## src/rtl/lsm_pv_accum.sv

```systemverilog
// lsm_pv_accum -- Monte-Carlo batch reduction for the LSM pricing pipeline.
//
// Takes one discounted present value per path (signed Q16.16) over a
// valid/ready handshake. It sums a batch of 2^NPATHS_LOG2 paths and presents
// the batch mean. The mean is floored (arithmetic shift of the sum).
//
// Optional feature macro: LSM_PV_VAR_EN
//   When defined, the block also computes m2, the saturated mean of PV^2.
//   This adds a two-stage square/accumulate path and a one-cycle DRAIN state
//   before the result is presented. When undefined, m2 is tied to zero.
//
// Ports
//   clk        rising-edge clock
//   rst        synchronous, active-high reset
//   valid_in   PV valid from the decision stage
//   ready_out  block can accept a PV this cycle (registered, state-only)
//   PV         signed Q16.16 present value of one path
//   valid_out  batch result valid (registered)
//   ready_in   downstream accepts the result
//   mean       signed Q16.16 batch mean
//   m2         unsigned Q16.16 batch mean of PV^2 (saturated), or 0
//   path_cnt   paths accepted so far in the current batch
module lsm_pv_accum #(
    parameter int WIDTH       = 32,
    parameter int QINT        = 16,
    parameter int QFRAC       = 16,
    parameter int NPATHS_LOG2 = 10
) (
    input  logic                   clk,
    input  logic                   rst,
    input  logic                   valid_in,
    output logic                   ready_out,
    input  logic [WIDTH-1:0]       PV,
    output logic                   valid_out,
    input  logic                   ready_in,
    output logic [WIDTH-1:0]       mean,
    output logic [WIDTH-1:0]       m2,
    output logic [NPATHS_LOG2-1:0] path_cnt
);

    localparam int ACC_W = WIDTH + NPATHS_LOG2;
    localparam logic [NPATHS_LOG2-1:0] LAST_PATH = {NPATHS_LOG2{1'b1}};
    localparam logic [NPATHS_LOG2-1:0] CNT_ONE   = NPATHS_LOG2'(1'b1);

    // The Q format must exactly fill the data word.
    if (QINT + QFRAC != WIDTH) begin : g_qfmt_bad
        $error("lsm_pv_accum: QINT + QFRAC must equal WIDTH");
    end

`ifdef LSM_PV_VAR_EN
    typedef enum logic [1:0] {ST_ACCUM = 2'd0, ST_DRAIN = 2'd1, ST_DONE = 2'd2} state_t;
`else
    typedef enum logic [1:0] {ST_ACCUM = 2'd0, ST_DONE = 2'd2} state_t;
`endif

    state_t                   state_r;
    state_t                   state_nxt_s;
    logic signed [ACC_W-1:0]  sum_r;
    logic signed [ACC_W-1:0]  sum_nxt_s;
    logic signed [ACC_W-1:0]  pv_ext_s;
    logic [NPATHS_LOG2-1:0]   cnt_r;
    logic [NPATHS_LOG2-1:0]   cnt_nxt_s;
    logic                     accept_s;
    logic                     done_hs_s;
    logic                     done_entry_s;
    logic                     ready_out_r;
    logic                     valid_out_r;
    logic [WIDTH-1:0]         mean_r;

    assign pv_ext_s     = {{NPATHS_LOG2{PV[WIDTH-1]}}, PV};
    assign done_hs_s    = (state_r == ST_DONE) && ready_in;
    // Result registers load only on the cycle the FSM enters DONE, so they
    // stay frozen for as long as the downstream stalls.
    assign done_entry_s = (state_nxt_s == ST_DONE) && (state_r != ST_DONE);

    assign ready_out = ready_out_r;
    assign valid_out = valid_out_r;
    assign mean      = mean_r;
    assign path_cnt  = cnt_r;

    // Next-state, accept qualification and accumulator/counter update
    always_comb begin
        state_nxt_s = state_r;
        sum_nxt_s   = sum_r;
        cnt_nxt_s   = cnt_r;
        accept_s    = 1'b0;
        case (state_r)
            ST_ACCUM: begin
                if (valid_in && ready_out_r) begin
                    accept_s  = 1'b1;
                    sum_nxt_s = sum_r + pv_ext_s;
                    cnt_nxt_s = cnt_r + CNT_ONE;
                    if (cnt_r == LAST_PATH) begin
`ifdef LSM_PV_VAR_EN
                        state_nxt_s = ST_DRAIN;
`else
                        state_nxt_s = ST_DONE;
`endif
                    end else begin
                        state_nxt_s = ST_ACCUM;
                    end
                end else begin
                    state_nxt_s = ST_ACCUM;
                end
            end
`ifdef LSM_PV_VAR_EN
            ST_DRAIN: begin
                state_nxt_s = ST_DONE;
            end
`endif
            ST_DONE: begin
                if (ready_in) begin
                    sum_nxt_s   = '0;
                    cnt_nxt_s   = '0;
                    state_nxt_s = ST_ACCUM;
                end else begin
                    state_nxt_s = ST_DONE;
                end
            end
            default: begin
                state_nxt_s = ST_ACCUM;
            end
        endcase
    end

    // State, accumulator, path counter and registered handshake/mean outputs
    always_ff @(posedge clk) begin
        if (rst) begin
            state_r     <= ST_ACCUM;
            sum_r       <= '0;
            cnt_r       <= '0;
            ready_out_r <= 1'b1;
            valid_out_r <= 1'b0;
            mean_r      <= '0;
        end else begin
            state_r     <= state_nxt_s;
            sum_r       <= sum_nxt_s;
            cnt_r       <= cnt_nxt_s;
            ready_out_r <= (state_nxt_s == ST_ACCUM);
            valid_out_r <= (state_nxt_s == ST_DONE);
            // The top WIDTH bits of the sum are sum >>> NPATHS_LOG2; the mean
            // of WIDTH-bit values always fits WIDTH bits.
            if (done_entry_s) begin
                mean_r <= sum_nxt_s[ACC_W-1:NPATHS_LOG2];
            end
        end
    end

`ifdef LSM_PV_VAR_EN
    localparam int SQ_W  = 2 * WIDTH - QFRAC;
    localparam int SQS_W = SQ_W + NPATHS_LOG2;

    logic signed [2*WIDTH-1:0] pv_wide_s;
    logic signed [2*WIDTH-1:0] prod_s;
    logic [SQ_W-1:0]           sq_s;
    logic [SQ_W-1:0]           sq_r;
    logic                      sq_vld_r;
    logic [SQS_W-1:0]          sumsq_r;
    logic [SQS_W-1:0]          sumsq_nxt_s;
    logic [WIDTH-1:0]          m2_r;

    // Clamp the mean square to the largest positive WIDTH-bit value.
    function automatic logic [WIDTH-1:0] sat_m2(input logic [SQ_W-1:0] val);
        logic [WIDTH-1:0] res;
        if (|val[SQ_W-1:WIDTH-1]) begin
            res = {1'b0, {(WIDTH-1){1'b1}}};
        end else begin
            res = val[WIDTH-1:0];
        end
        return res;
    endfunction

    // A square is never negative, so a plain right shift equals >>> here.
    assign pv_wide_s = {{WIDTH{PV[WIDTH-1]}}, PV};
    assign prod_s    = pv_wide_s * pv_wide_s;
    assign sq_s      = SQ_W'(prod_s >> QFRAC);
    assign m2        = m2_r;

    // Second-moment accumulator: add the square registered last cycle
    always_comb begin
        sumsq_nxt_s = sumsq_r;
        if (done_hs_s) begin
            sumsq_nxt_s = '0;
        end else if (sq_vld_r) begin
            sumsq_nxt_s = sumsq_r + SQS_W'(sq_r);
        end else begin
            sumsq_nxt_s = sumsq_r;
        end
    end

    // Square pipeline registers and the registered m2 result
    always_ff @(posedge clk) begin
        if (rst) begin
            sq_r     <= '0;
            sq_vld_r <= 1'b0;
            sumsq_r  <= '0;
            m2_r     <= '0;
        end else begin
            sq_vld_r <= accept_s;
            if (accept_s) begin
                sq_r <= sq_s;
            end
            sumsq_r <= sumsq_nxt_s;
            if (done_entry_s) begin
                m2_r <= sat_m2(sumsq_nxt_s[SQS_W-1:NPATHS_LOG2]);
            end
        end
    end
`else
    assign m2 = '0;
`endif

endmodule

```

## config.mk

```make
export PLATFORM = asap7
export DESIGN_NAME = lsm_pv_accum
export DESIGN_NICKNAME = d
export VERILOG_FILES = /design/src/rtl/lsm_pv_accum.sv
export SDC_FILE = /design/constraint.sdc
export NUM_CORES = 1
export LEC_CHECK = 0
export BUFFER_PORTS_ARGS = -buffer_cell BUFx2_ASAP7_75t_R
export CAP_MARGIN = 20
export CORE_ASPECT_RATIO = 1.4
export CORE_MARGIN = 1.5
export CORE_UTILIZATION = 53
export CORNER = TC
export DETAILED_ROUTE_END_ITERATION = 6
export PLACE_DENSITY = 0.75
export SETUP_SLACK_MARGIN = 10.0
export SLEW_MARGIN = 20
export SYNTH_ARGS = -nofsm -noshare
export SYNTH_HDL_FRONTEND = slang
export SYNTH_SLANG_ARGS = --single-unit
```

## constraint.sdc

```tcl
# times in ps, capacitances in fF
create_clock -name clk -period 530 [get_ports clk]
set_input_delay 79.5 -clock clk [delete_from_list [all_inputs] [get_ports clk]]
set_output_delay 79.5 -clock clk [all_outputs]
set_load 2 [all_outputs]
```

==> qor.json, run 1 <==
{
  "crit_family": {"value": "simple AND/OR/NAND/NOR gates"},
  "detail_route.wirelength.m2": {"value": 924, "unit": "um"},
  "arrival": {"value": 527, "unit": "ps"},
  "max_cap_viol_count": {"value": 0},
  "drt-wirelength-per-cell": {"value": 2.24, "unit": "um"},
  "start_kind": {"value": "flip-flop"},
  "cts-hold-fix-buffers": {"value": 0},
  "grt_first_pass_wirelength": {"value": 4.37, "unit": "mm"},
  "synth_seq_area_share": {"value": 20.8, "unit": "%"},
  "mapped_avg_cell_area": {"value": 0.113, "unit": "um^2"},
  "h-tree-depth": {"value": 3},
  "post-route-drc-count": {"value": 0},
  "grt_setup_unrepaired": {"value": "false"},
  "post_route_skew": {"value": 6.57, "unit": "ps"},
  "antenna_violating_nets_post_route": {"value": 0},
  "cts_resized": {"value": 0},
  "transition_time_at_the_pin_with_the_least_slew_margin": {"value": 190, "unit": "ps"},
  "io_pins": {"value": 112},
  "num_rows": {"value": 65},
  "path_clk_slew": {"value": 33, "unit": "ps"},
  "fin_nets": {"value": 1156},
  "critPathBufInv": {"value": 2},
  "syn-instance-count": {"value": 1070},
  "headroom_to_the_max_slew_limit": {"value": 40.5, "unit": "%"},
  "crit_required": {"value": 592, "unit": "ps"},
  "final_area": {"value": 129, "unit": "um^2"},
  "worstPathCellList": {"value": "OR3x1, OR2x2, OR3x1, OR3x1, OR2x2, NOR3x1, BUFx6f, NAND2x1, INVx1, AO33x2, AOI211x1"},
  "globalRouteTotalUtil": {"value": 10.3, "unit": "%"},
  "number_of_different_library_cells_in_the_post_synthesis_netlist": {"value": 44},
  "die_width": {"value": 15.7, "unit": "um"},
  "dpl-instance-area": {"value": 127, "unit": "um^2"},
  "post_synth_instance_area": {"value": 121, "unit": "um^2"},
  "detailedRoute.firstPassIterationCount": {"value": 4},
  "clock_latency_on_the_worst_skew_pair": {"value": 71, "unit": "ps"},
  "yosysWarnings": {"value": 1},
  "m3_wirelength": {"value": 1.58, "unit": "mm"},
  "timing.final.hold_violations": {"value": 0},
  "grt_overflow_total": {"value": 0},
  "sum_neg_setup_slack": {"value": 0, "unit": "ps"},
  "numPortBuffers": {"value": 79},
  "critical_path.endpoint_type": {"value": "flip-flop"},
  "timing.final.crit_share": {"value": 87.7, "unit": "%"},
  "clock-root-buffer": {"value": "BUFx4"},
  "detailroute.wirelength.m4": {"value": 212, "unit": "um"},
  "mostFrequentLayoutCells": {"value": "INVx1 (120), AND2x2 (98), AO21x1 (95)"},
  "hold_path.class": {"value": "input port to flip-flop"},
  "yosys_most_used_dff": {"value": "DFFHQNx1"},
  "worstSetupPathType": {"value": "flip-flop to flip-flop"},
  "layout-area-overhead-vs-synth": {"value": 7.15, "unit": "%"},
  "critical_path.most_common_cell": {"value": "OR3x1"},
  "tmin_final": {"value": 465, "unit": "ps"},
  "post_drt_via_cell_ratio": {"value": 7.72},
  "first_iter_violations": {"value": 261},
  "finalSetupViolCount": {"value": 0},
  "slowest_cell_on_crit_path": {"value": "DFFHQNx1"},
  "vdd_ir_drop_max": {"value": 0.00209, "unit": "V"},
  "hpwlAfterDp": {"value": 2.19, "unit": "mm"},
  "crit_path_max_incr_delay": {"value": 69, "unit": "ps"},
  "die_height": {"value": 20.8, "unit": "um"},
  "static-leakage-power": {"value": 114, "unit": "nW"},
  "cts_setup_buffers": {"value": 0},
  "final-max-slew-violation-count": {"value": 0},
  "core": {"value": 223, "unit": "um^2"},
  "die_area": {"value": 328, "unit": "um^2"},
  "final_common_cell": {"value": "INVx1"},
  "pwr_density_cell": {"value": 4880, "unit": "nW/um^2"},
  "ys_seq_elements": {"value": 86},
  "n_antenna_cell": {"value": 0},
  "critPathMaxFanout": {"value": 24},
  "cts_tree": {"value": "built"},
  "grt_max_degree": {"value": 74},
  "ys_async_sr_fraction": {"value": 0, "unit": "%"},
  "gpl.final_weighted_congestion": {"value": 0.589},
  "drive_above_1_share": {"value": 36.6, "unit": "%"},
  "maxClockFrequency": {"value": 2150, "unit": "MHz"},
  "tritoncts.num_buffers": {"value": 9},
  "start_util": {"value": 54.1, "unit": "%"},
  "cts.path.max_buffers": {"value": 2},
  "cts_sinks": {"value": 86},
  "run_status": {"value": "finished, final reports clean"},
  "drt_wl_total": {"value": 2.82, "unit": "mm"},
  "grt_pass1_vias": {"value": 9045},
  "route.vias.total": {"value": 9683}
}
==> through the flow <==
step                util, %  power [mW]  hold slack, ps  cells  setup slack [ps]
global placement       56.8       0.491            58.9   1239              72.4
floorplan                 -       0.464            56.4   1101               110
global route           58.0       0.649            33.9   1255              53.6
finish                 58.0       0.630            37.1   1255              65.1
CTS                    58.0       0.629            35.9   1255              71.8
detailed placement     56.8       0.493            58.2   1239              70.3
==> report_power, final <==
group | internal (mW) | switching [mW] | leakage [nW]
logic | 0.125 | 0.137 | 92.0
registers | 0.208 | 0.0177 | 19.1
clock network | 0.0638 | 0.0793 | 2.77
total | 0.397 | 0.234 | 114
==> worst register-to-register path: stages, from the launching register on <==
cell,delay (ps)
DFFHQNx1,69
OR3x1,42
OR2x2,33
OR3x1,40
OR3x1,40
OR2x2,53
NOR3x1,66
BUFx6f,47
NAND2x1,18
INVx1,9
AO33x2,29
AOI211x1,12
==> layout make-up <==
type / instances / area (um^2)
tie: 32 / 1.40
clock buffer: 11 / 1.56
inverter: 122 / 5.37
tap: 130 / 3.79
sequential: 86 / 25.1
timing repair buffer: 94 / 7.36
multi-input combinational: 775 / 83.6
fill: 1293 / 93.6
clock inverter: 5 / 0.962
==> cells by family (layout without fill, tap and decap cells) <==
kind of cell,after synthesis,after routing,share of synthesized area [%]
compound gates,307,307,29.6
xor+xnor,63,63,8.45
fa+ha+maj,12,12,1.31
buf+inv,208,232,9.78
flops,86,86,20.8
other cells,1,32,0.0363
simple gates,393,393,30.0
==> registers in the layout, summed over array words and instances, names as in the netlist <==
| name | count |
|---|---|
| mean | 32 |
| path_cnt | 10 |
| ready_out | 1 |
| sum_r | 42 |
| valid_out | 1 |
==> final timing paths <==
check                           cells past startpoint         from         to  slack [ps]
worst max-delay path                               11  path_cnt[0]   mean[26]          65
worst min-delay path                                3     ready_in  valid_out          37
worst max register to register                     11  path_cnt[0]   mean[26]          65
worst min register to register                      1     mean[16]   mean[16]          58
==> metal layers <==
| metal | vias up | GRT usage (%) | part of all wire (%) |
|---|---|---|---|
| M2 | 5247 | 19.4 | 33 |
| M7 | - | 0 | 0 |
| M6 | 0 | 0 | 0 |
| M1 | 3804 | - | - |
| M5 | 2 | 2.71 | 3.4 |
| M4 | 95 | 2.19 | 7.5 |
| M3 | 535 | 24.7 | 56 |
==> synthesized netlist by cell type, types with 23 or more instances <==
| cell | number | area share [%] |
|---|---|---|
| AND2x2 | 98 | 7.1 |
| AND3x1 | 55 | 4.0 |
| AO21x1 | 95 | 6.9 |
| AOI21x1 | 29 | 2.8 |
| BUFx2 | 80 | 4.8 |
| DFFHQNx1 | 86 | 21 |
| INVx1 | 120 | 4.4 |
| NAND2x1 | 61 | 4.4 |
| NOR2x1 | 44 | 3.2 |
| OA211x2 | 41 | 4.0 |
| OA21x2 | 46 | 3.9 |
| OR2x2 | 23 | 1.7 |
| OR3x1 | 40 | 2.9 |
| XNOR2x2 | 53 | 7.1 |
No activity file was read; power rests on OpenSTA's default activity.
==> inputs of run 2 (changes only) <==
- clock period: 530 -> 440 ps (I/O delays scaled with it)
==> qor.json, run 2 (synthesis gave the netlist of run 1 again) <==
{
  "grt_setup_unrepaired": {"value": "false"},
  "globalRouteTotalUtil": {"value": 10.5, "unit": "%", "change": "+0.23 points"},
  "transition_time_at_the_pin_with_the_least_slew_margin": {"value": 132, "unit": "ps", "change": "-58.4 ps"},
  "start_util": {"value": 54.1, "unit": "%", "change": "unchanged"},
  "pwr_density_cell": {"value": 5820, "unit": "nW/um^2", "change": "+19%"},
  "largest_reg_flops": {"value": 42, "change": "unchanged"},
  "cts_sinks": {"value": 86, "change": "unchanged"},
  "die_area": {"value": 328, "unit": "um^2", "change": "unchanged"},
  "n_antenna_cell": {"value": 0, "change": "unchanged"},
  "clock-root-buffer": {"value": "BUFx4"},
  "total_power": {"value": 0.769, "unit": "mW", "change": "+22%"},
  "grt_overflow_total": {"value": 0, "change": "unchanged"},
  "vdd_ir_drop_max": {"value": 0.00232, "unit": "V", "change": "+11%"},
  "gpl.final_weighted_congestion": {"value": 0.610, "change": "+3.6%"},
  "final_cell_count_no_fill": {"value": 1295, "change": "+3.2%"},
  "static-leakage-power": {"value": 120, "unit": "nW", "change": "+5.1%"},
  "worstSetupPathType": {"value": "flip-flop to flip-flop"},
  "grt_first_pass_wirelength": {"value": 4.46, "unit": "mm", "change": "+2.2%"},
  "h-tree-depth": {"value": 3, "change": "unchanged"},
  "critical_path.endpoint_type": {"value": "flip-flop"},
  "detail_route.wirelength.m2": {"value": 930, "unit": "um", "change": "+0.65%"},
  "timing.reg2reg.worst_path_depth": {"value": 10, "change": "-1"},
  "detailroute.wirelength.m4": {"value": 212, "unit": "um", "change": "unchanged"},
  "core": {"value": 223, "unit": "um^2", "change": "unchanged"},
  "m3_wirelength": {"value": 1.61, "unit": "mm", "change": "+1.5%"},
  "first_iter_violations": {"value": 216, "change": "-17%"},
  "headroom_to_the_max_slew_limit": {"value": 58.7, "unit": "%", "change": "+18 points"},
  "maxClockFrequency": {"value": 2380, "unit": "MHz", "change": "+11%"},
  "path_clk_slew": {"value": 28, "unit": "ps", "change": "-5 ps"},
  "arrival": {"value": 483, "unit": "ps", "change": "-44 ps"},
  "drt-wirelength-per-cell": {"value": 2.22, "unit": "um", "change": "-1.1%"},
  "hold_path.class": {"value": "input port to flip-flop"},
  "finalHoldWorstSlack": {"value": 27.8, "unit": "ps", "change": "-9.30 ps"},
  "start_kind": {"value": "flip-flop"},
  "sum_neg_setup_slack": {"value": 0, "unit": "ps", "change": "unchanged"},
  "run_status": {"value": "finished, final reports clean"},
  "detailedRoute.firstPassIterationCount": {"value": 4, "change": "unchanged"},
  "cts_tree": {"value": "built"},
  "die_width": {"value": 15.7, "unit": "um", "change": "unchanged"},
  "grt_max_degree": {"value": 52, "change": "-30%"},
  "timing.final.crit_share": {"value": 95.4, "unit": "%", "change": "+7.7 points"},
  "post_drt_via_cell_ratio": {"value": 7.68, "change": "-0.40%"},
  "fin_nets": {"value": 1196, "change": "+3.5%"},
  "final_common_cell": {"value": "INVx1"},
  "placedCellCount": {"value": 1273, "change": "+2.7%"},
  "max_cap_viol_count": {"value": 0, "change": "unchanged"},
  "number_of_stages_on_the_worst_hold_path": {"value": 3, "change": "unchanged"},
  "final-max-slew-violation-count": {"value": 0, "change": "unchanged"},
  "drive_above_1_share": {"value": 38.9, "unit": "%", "change": "+2.3 points"},
  "hpwlAfterDp": {"value": 2.27, "unit": "mm", "change": "+3.8%"},
  "post-route-drc-count": {"value": 0, "change": "unchanged"},
  "most_flops_register": {"value": "sum_r"},
  "tmin_final": {"value": 420, "unit": "ps", "change": "-45.1 ps"},
  "finalSetupViolCount": {"value": 0, "change": "unchanged"},
  "route.vias.total": {"value": 9952, "change": "+2.8%"},
  "post_route_skew": {"value": 5.39, "unit": "ps", "change": "-1.18 ps"},
  "crit_required": {"value": 503, "unit": "ps", "change": "-89 ps"},
  "cts-hold-fix-buffers": {"value": 0, "change": "unchanged"},
  "cts.path.max_buffers": {"value": 2, "change": "unchanged"},
  "critPathMaxFanout": {"value": 6, "change": "-75%"},
  "drt_wl_total": {"value": 2.87, "unit": "mm", "change": "+2.0%"},
  "io_pins": {"value": 112, "change": "unchanged"},
  "die_height": {"value": 20.8, "unit": "um", "change": "unchanged"},
  "num_rows": {"value": 65, "change": "unchanged"},
  "tritoncts.num_buffers": {"value": 9, "change": "unchanged"},
  "mostFrequentLayoutCells": {"value": "INVx1 (120), AND2x2 (98), AO21x1 (95)"},
  "antenna_violating_nets_post_route": {"value": 0, "change": "unchanged"},
  "grt_pass1_vias": {"value": 9279, "change": "+2.6%"},
  "timing.final.hold_violations": {"value": 0, "change": "unchanged"},
  "clock_latency_on_the_worst_skew_pair": {"value": 69, "unit": "ps", "change": "-2 ps"},
  "layout-area-overhead-vs-synth": {"value": 9.78, "unit": "%"},
  "numPortBuffers": {"value": 79, "change": "unchanged"}
}
-- run 2: critical path, cell delays in order, from the launching register on --
cell and delay [ps]:
DFFHQNx1 63, INVx2 12, OA211x2 43, OA211x2 41, OA211x2 38, OR4x1 45, AO21x2 35, AO21x2 38
AND3x1 21, OR4x1 42, OA221x2 34
-- run 2: final timing paths --
path / from / to / slack [ps]
setup / recovery: sum_r[0] / mean[22] / 20
hold / removal: ready_in / valid_out / 28
setup reg to reg: sum_r[0] / mean[22] / 20
hold reg to reg: mean[20] / mean[20] / 59
-- run 2: area by class of cell --
type / instances / area, um^2
Fill cell: 1301 / 90.4
Multi-Input combinational cell: 775 / 83.7
Sequential cell: 86 / 25.1
Timing Repair Buffer: 134 / 10.9
Inverter: 122 / 5.37
Tap cell: 130 / 3.79
Clock buffer: 15 / 1.98
Tie cell: 32 / 1.40
Clock inverter: 1 / 0.0729
-- run 2: what timing repair did --
| item | CTS | global route |
|---|---|---|
| setup buffers | 0 | 6 |
| resized for setup | 0 | 1 |
| setup endpoints to repair | 0 | 3 |
-- run 2: metal layers --
metal	up-vias	track usage [%]	part of all wire [%]
M6	0	0	0
M3	550	25.4	56
M5	2	3.19	4.2
M2	5395	19.5	32
M4	122	2.12	7.4
M1	3883	-	-
M7	-	0	0
-- run 2: where the power goes --
| part | internal [mW] | switching (mW) |
|---|---|---|
| clock | 0.0859 | 0.0837 |
| combinational | 0.160 | 0.169 |
| sequential | 0.251 | 0.0196 |
| total | 0.497 | 0.273 |
-- run 2: through the flow --
stage          instance area [um^2]  utilization (%)  setup slack, ps
2_1_floorplan                   122                -             32.9
3_3_place_gp                    129             58.1             7.11
3_5_place_dp                    130             58.2             7.53
4_1_cts                         132             59.1             16.8
5_1_grt                         132             59.4             10.4
6_report                        132             59.4             20.2
==> inputs of run 3 (changes only) <==
- CTS_BUF_LIST: not set -> BUFx4_ASAP7_75t_R BUFx8_ASAP7_75t_R
- SKIP_LAST_GASP: not set -> 1
==> qor.json, run 3 (synthesis gave the netlist of run 1 again) <==
{
  "run_status": {"value": "finished, final reports clean"},
  "h-tree-depth": {"value": 3, "change": "unchanged"},
  "layout-area-overhead-vs-synth": {"value": 9.32, "unit": "%"},
  "finalSetupViolCount": {"value": 0, "change": "unchanged"},
  "cts-hold-fix-buffers": {"value": 0, "change": "unchanged"},
  "fin_nets": {"value": 1196, "change": "unchanged"},
  "drt-wirelength-per-cell": {"value": 2.22, "unit": "um", "change": "-0.10%"},
  "grt_use_m3": {"value": 25.3, "unit": "%", "change": "-0.064 points"},
  "globalRouteTotalUtil": {"value": 10.5, "unit": "%", "change": "-0.019 points"},
  "n_antenna_cell": {"value": 0, "change": "unchanged"},
  "die_width": {"value": 15.7, "unit": "um", "change": "unchanged"},
  "start_kind": {"value": "flip-flop"},
  "post-route-drc-count": {"value": 0, "change": "unchanged"},
  "cts.path.max_buffers": {"value": 2, "change": "unchanged"},
  "maxClockFrequency": {"value": 2380, "unit": "MHz", "change": "about the same"},
  "crit_required": {"value": 504, "unit": "ps", "change": "about the same"},
  "most_flops_register": {"value": "sum_r"},
  "path_clk_slew": {"value": 27, "unit": "ps", "change": "about the same"},
  "grt_busiest_layer": {"value": "M3"},
  "critPathMaxFanout": {"value": 6, "change": "unchanged"},
  "grt_overflow_total": {"value": 0, "change": "unchanged"},
  "grt_util_m4": {"value": 2.12, "unit": "%", "change": "unchanged"},
  "die_height": {"value": 20.8, "unit": "um", "change": "unchanged"},
  "core": {"value": 223, "unit": "um^2", "change": "unchanged"},
  "dpl-instance-area": {"value": 130, "unit": "um^2", "change": "unchanged"},
  "detailedRoute.firstPassIterationCount": {"value": 3, "change": "-1"},
  "clock-root-buffer": {"value": "BUFx4"},
  "worstPathCellList": {"value": "INVx2, OA211x2, OA211x2, OA211x2, OR4x1, AO21x2, AO21x2, AND3x1, OR4x1, OA221x2"},
  "pwr_density_cell": {"value": 5590, "unit": "nW/um^2", "change": "-3.9%"},
  "critical_path.most_common_cell": {"value": "OA211x2"},
  "post_route_skew": {"value": 5.88, "unit": "ps", "change": "+0.488 ps"},
  "cts_tree": {"value": "built"},
  "critical_path.endpoint_type": {"value": "flip-flop"},
  "detail_route.wirelength.m2": {"value": 938, "unit": "um", "change": "+0.86%"},
  "hpwlAfterDp": {"value": 2.27, "unit": "mm", "change": "unchanged"},
  "slowest_cell_on_crit_path": {"value": "DFFHQNx1"},
  "timing.final.hold_violations": {"value": 0, "change": "unchanged"},
  "num_rows": {"value": 65, "change": "unchanged"},
  "global_route.usage.m2": {"value": 19.5, "unit": "%", "change": "-0.020 points"},
  "final_area": {"value": 132, "unit": "um^2", "change": "-0.42%"},
  "arrival": {"value": 483, "unit": "ps", "change": "about the same"},
  "gpl.final_weighted_congestion": {"value": 0.610, "change": "unchanged"},
  "headroom_to_the_max_slew_limit": {"value": 58.0, "unit": "%", "change": "-0.73 points"},
  "transition_time_at_the_pin_with_the_least_slew_margin": {"value": 134, "unit": "ps", "change": "+2.35 ps"},
  "post_drt_via_cell_ratio": {"value": 7.64, "change": "-0.60%"},
  "numPortBuffers": {"value": 79, "change": "unchanged"},
  "clock_latency_on_the_worst_skew_pair": {"value": 70, "unit": "ps", "change": "about the same"},
  "route.vias.total": {"value": 9892, "change": "-0.60%"},
  "static-leakage-power": {"value": 119, "unit": "nW", "change": "-0.81%"},
  "tritoncts.num_buffers": {"value": 9, "change": "unchanged"},
  "detailroute.wirelength.m4": {"value": 214, "unit": "um", "change": "+0.94%"},
  "max_cap_viol_count": {"value": 0, "change": "unchanged"},
  "grt_first_pass_wirelength": {"value": 4.45, "unit": "mm", "change": "-0.11%"},
  "vdd_ir_drop_max": {"value": 0.00257, "unit": "V", "change": "+11%"},
  "m3_wirelength": {"value": 1.60, "unit": "mm", "change": "-0.37%"},
  "rrSetupSlack": {"value": 20, "unit": "ps", "change": "about the same"},
  "worstSetupPathType": {"value": "flip-flop to flip-flop"},
  "cts_sinks": {"value": 86, "change": "unchanged"},
  "grt_setup_unrepaired": {"value": "false"},
  "grt_max_degree": {"value": 52, "change": "unchanged"},
  "first_iter_violations": {"value": 215, "change": "-0.46%"},
  "mostFrequentLayoutCells": {"value": "INVx1 (120), AND2x2 (98), AO21x1 (95)"},
  "drive_above_1_share": {"value": 38.9, "unit": "%", "change": "unchanged"},
  "final-max-slew-violation-count": {"value": 0, "change": "unchanged"},
  "drt_wl_total": {"value": 2.87, "unit": "mm", "change": "-0.10%"},
  "hold_path.class": {"value": "input port to flip-flop"},
  "die_area": {"value": 328, "unit": "um^2", "change": "unchanged"},
  "antenna_violating_nets_post_route": {"value": 0, "change": "unchanged"},
  "largest_reg_flops": {"value": 42, "change": "unchanged"},
  "io_pins": {"value": 112, "change": "unchanged"},
  "sum_neg_setup_slack": {"value": 0, "unit": "ps", "change": "unchanged"},
  "timing.final.crit_share": {"value": 95.4, "unit": "%", "change": "about the same"},
  "tmin_final": {"value": 420, "unit": "ps", "change": "-0.247 ps"},
  "start_util": {"value": 54.1, "unit": "%", "change": "unchanged"},
  "grt_pass1_vias": {"value": 9283, "change": "+0.043%"},
  "final_common_cell": {"value": "INVx1"},
  "total_power": {"value": 0.736, "unit": "mW", "change": "-4.3%"},
  "crit_path_max_incr_delay": {"value": 62, "unit": "ps", "change": "about the same"}
}
-- run 3: cell types whose count changed in the layout (fill, tap and decap cells not counted), sizes merged --
cell / delta
INV: +3
BUF: -3
-- run 3: final cells by class --
cell class	count	area, um^2
clock buffer	12	1.22
inverter	122	5.37
multi-input combinational	775	83.7
tie	32	1.40
tap	130	3.79
sequential	86	25.1
clock inverter	4	0.277
timing repair buffer	134	10.9
fill	1303	91.0
-- run 3: final timing paths --
| kind | from | end | cells past startpoint |
|---|---|---|---|
| max | sum_r[0] | mean[22] | 10 |
| min | ready_in | valid_out | 3 |
| max reg2reg | sum_r[0] | mean[22] | 10 |
| min reg2reg | mean[20] | mean[20] | 1 |
-- run 3: repair_timing --
action / 4_1_cts / 5_1_grt
hold endpoints to repair: 0 / 0
endpoints found under the setup margin: 0 / 3
setup buffers: 0 / 6
gates resized for setup: 0 / 1
-- run 3: critical path, delay by kind of cell, from the launching register on --
kind	cells	cell delay, ps
DFF	1	62
buffers and inverters	1	12
and+or+nand+nor	3	109
AOI/OAI and AO/OA	6	229
-- run 3: routing by layer --
layer,vias up,part of all wire (%)
M6,0,0
M1,3882,-
M4,105,7.5
M3,514,56
M5,2,4.0
M7,-,0
M2,5389,33
-- run 3: power breakdown --
part	internal (mW)	switching, mW	leakage, nW
logic	0.160	0.169	97.8
clock network	0.0520	0.0844	1.71
registers	0.251	0.0196	19.1
-- run 3: stage by stage --
| stage | std cells | util [%] | setup slack [ps] | hold slack (ps) |
|---|---|---|---|---|
| 2_1_floorplan | 1101 | - | 32.9 | 56.4 |
| 3_3_place_gp | 1272 | 58.1 | 7.11 | 58.7 |
| 3_5_place_dp | 1273 | 58.2 | 7.53 | 59.1 |
| 4_1_cts | 1289 | 58.9 | 17.1 | 24.4 |
| 5_1_grt | 1295 | 59.1 | 11.1 | 21.7 |
| 6_report | 1295 | 59.1 | 20.5 | 28.4 |
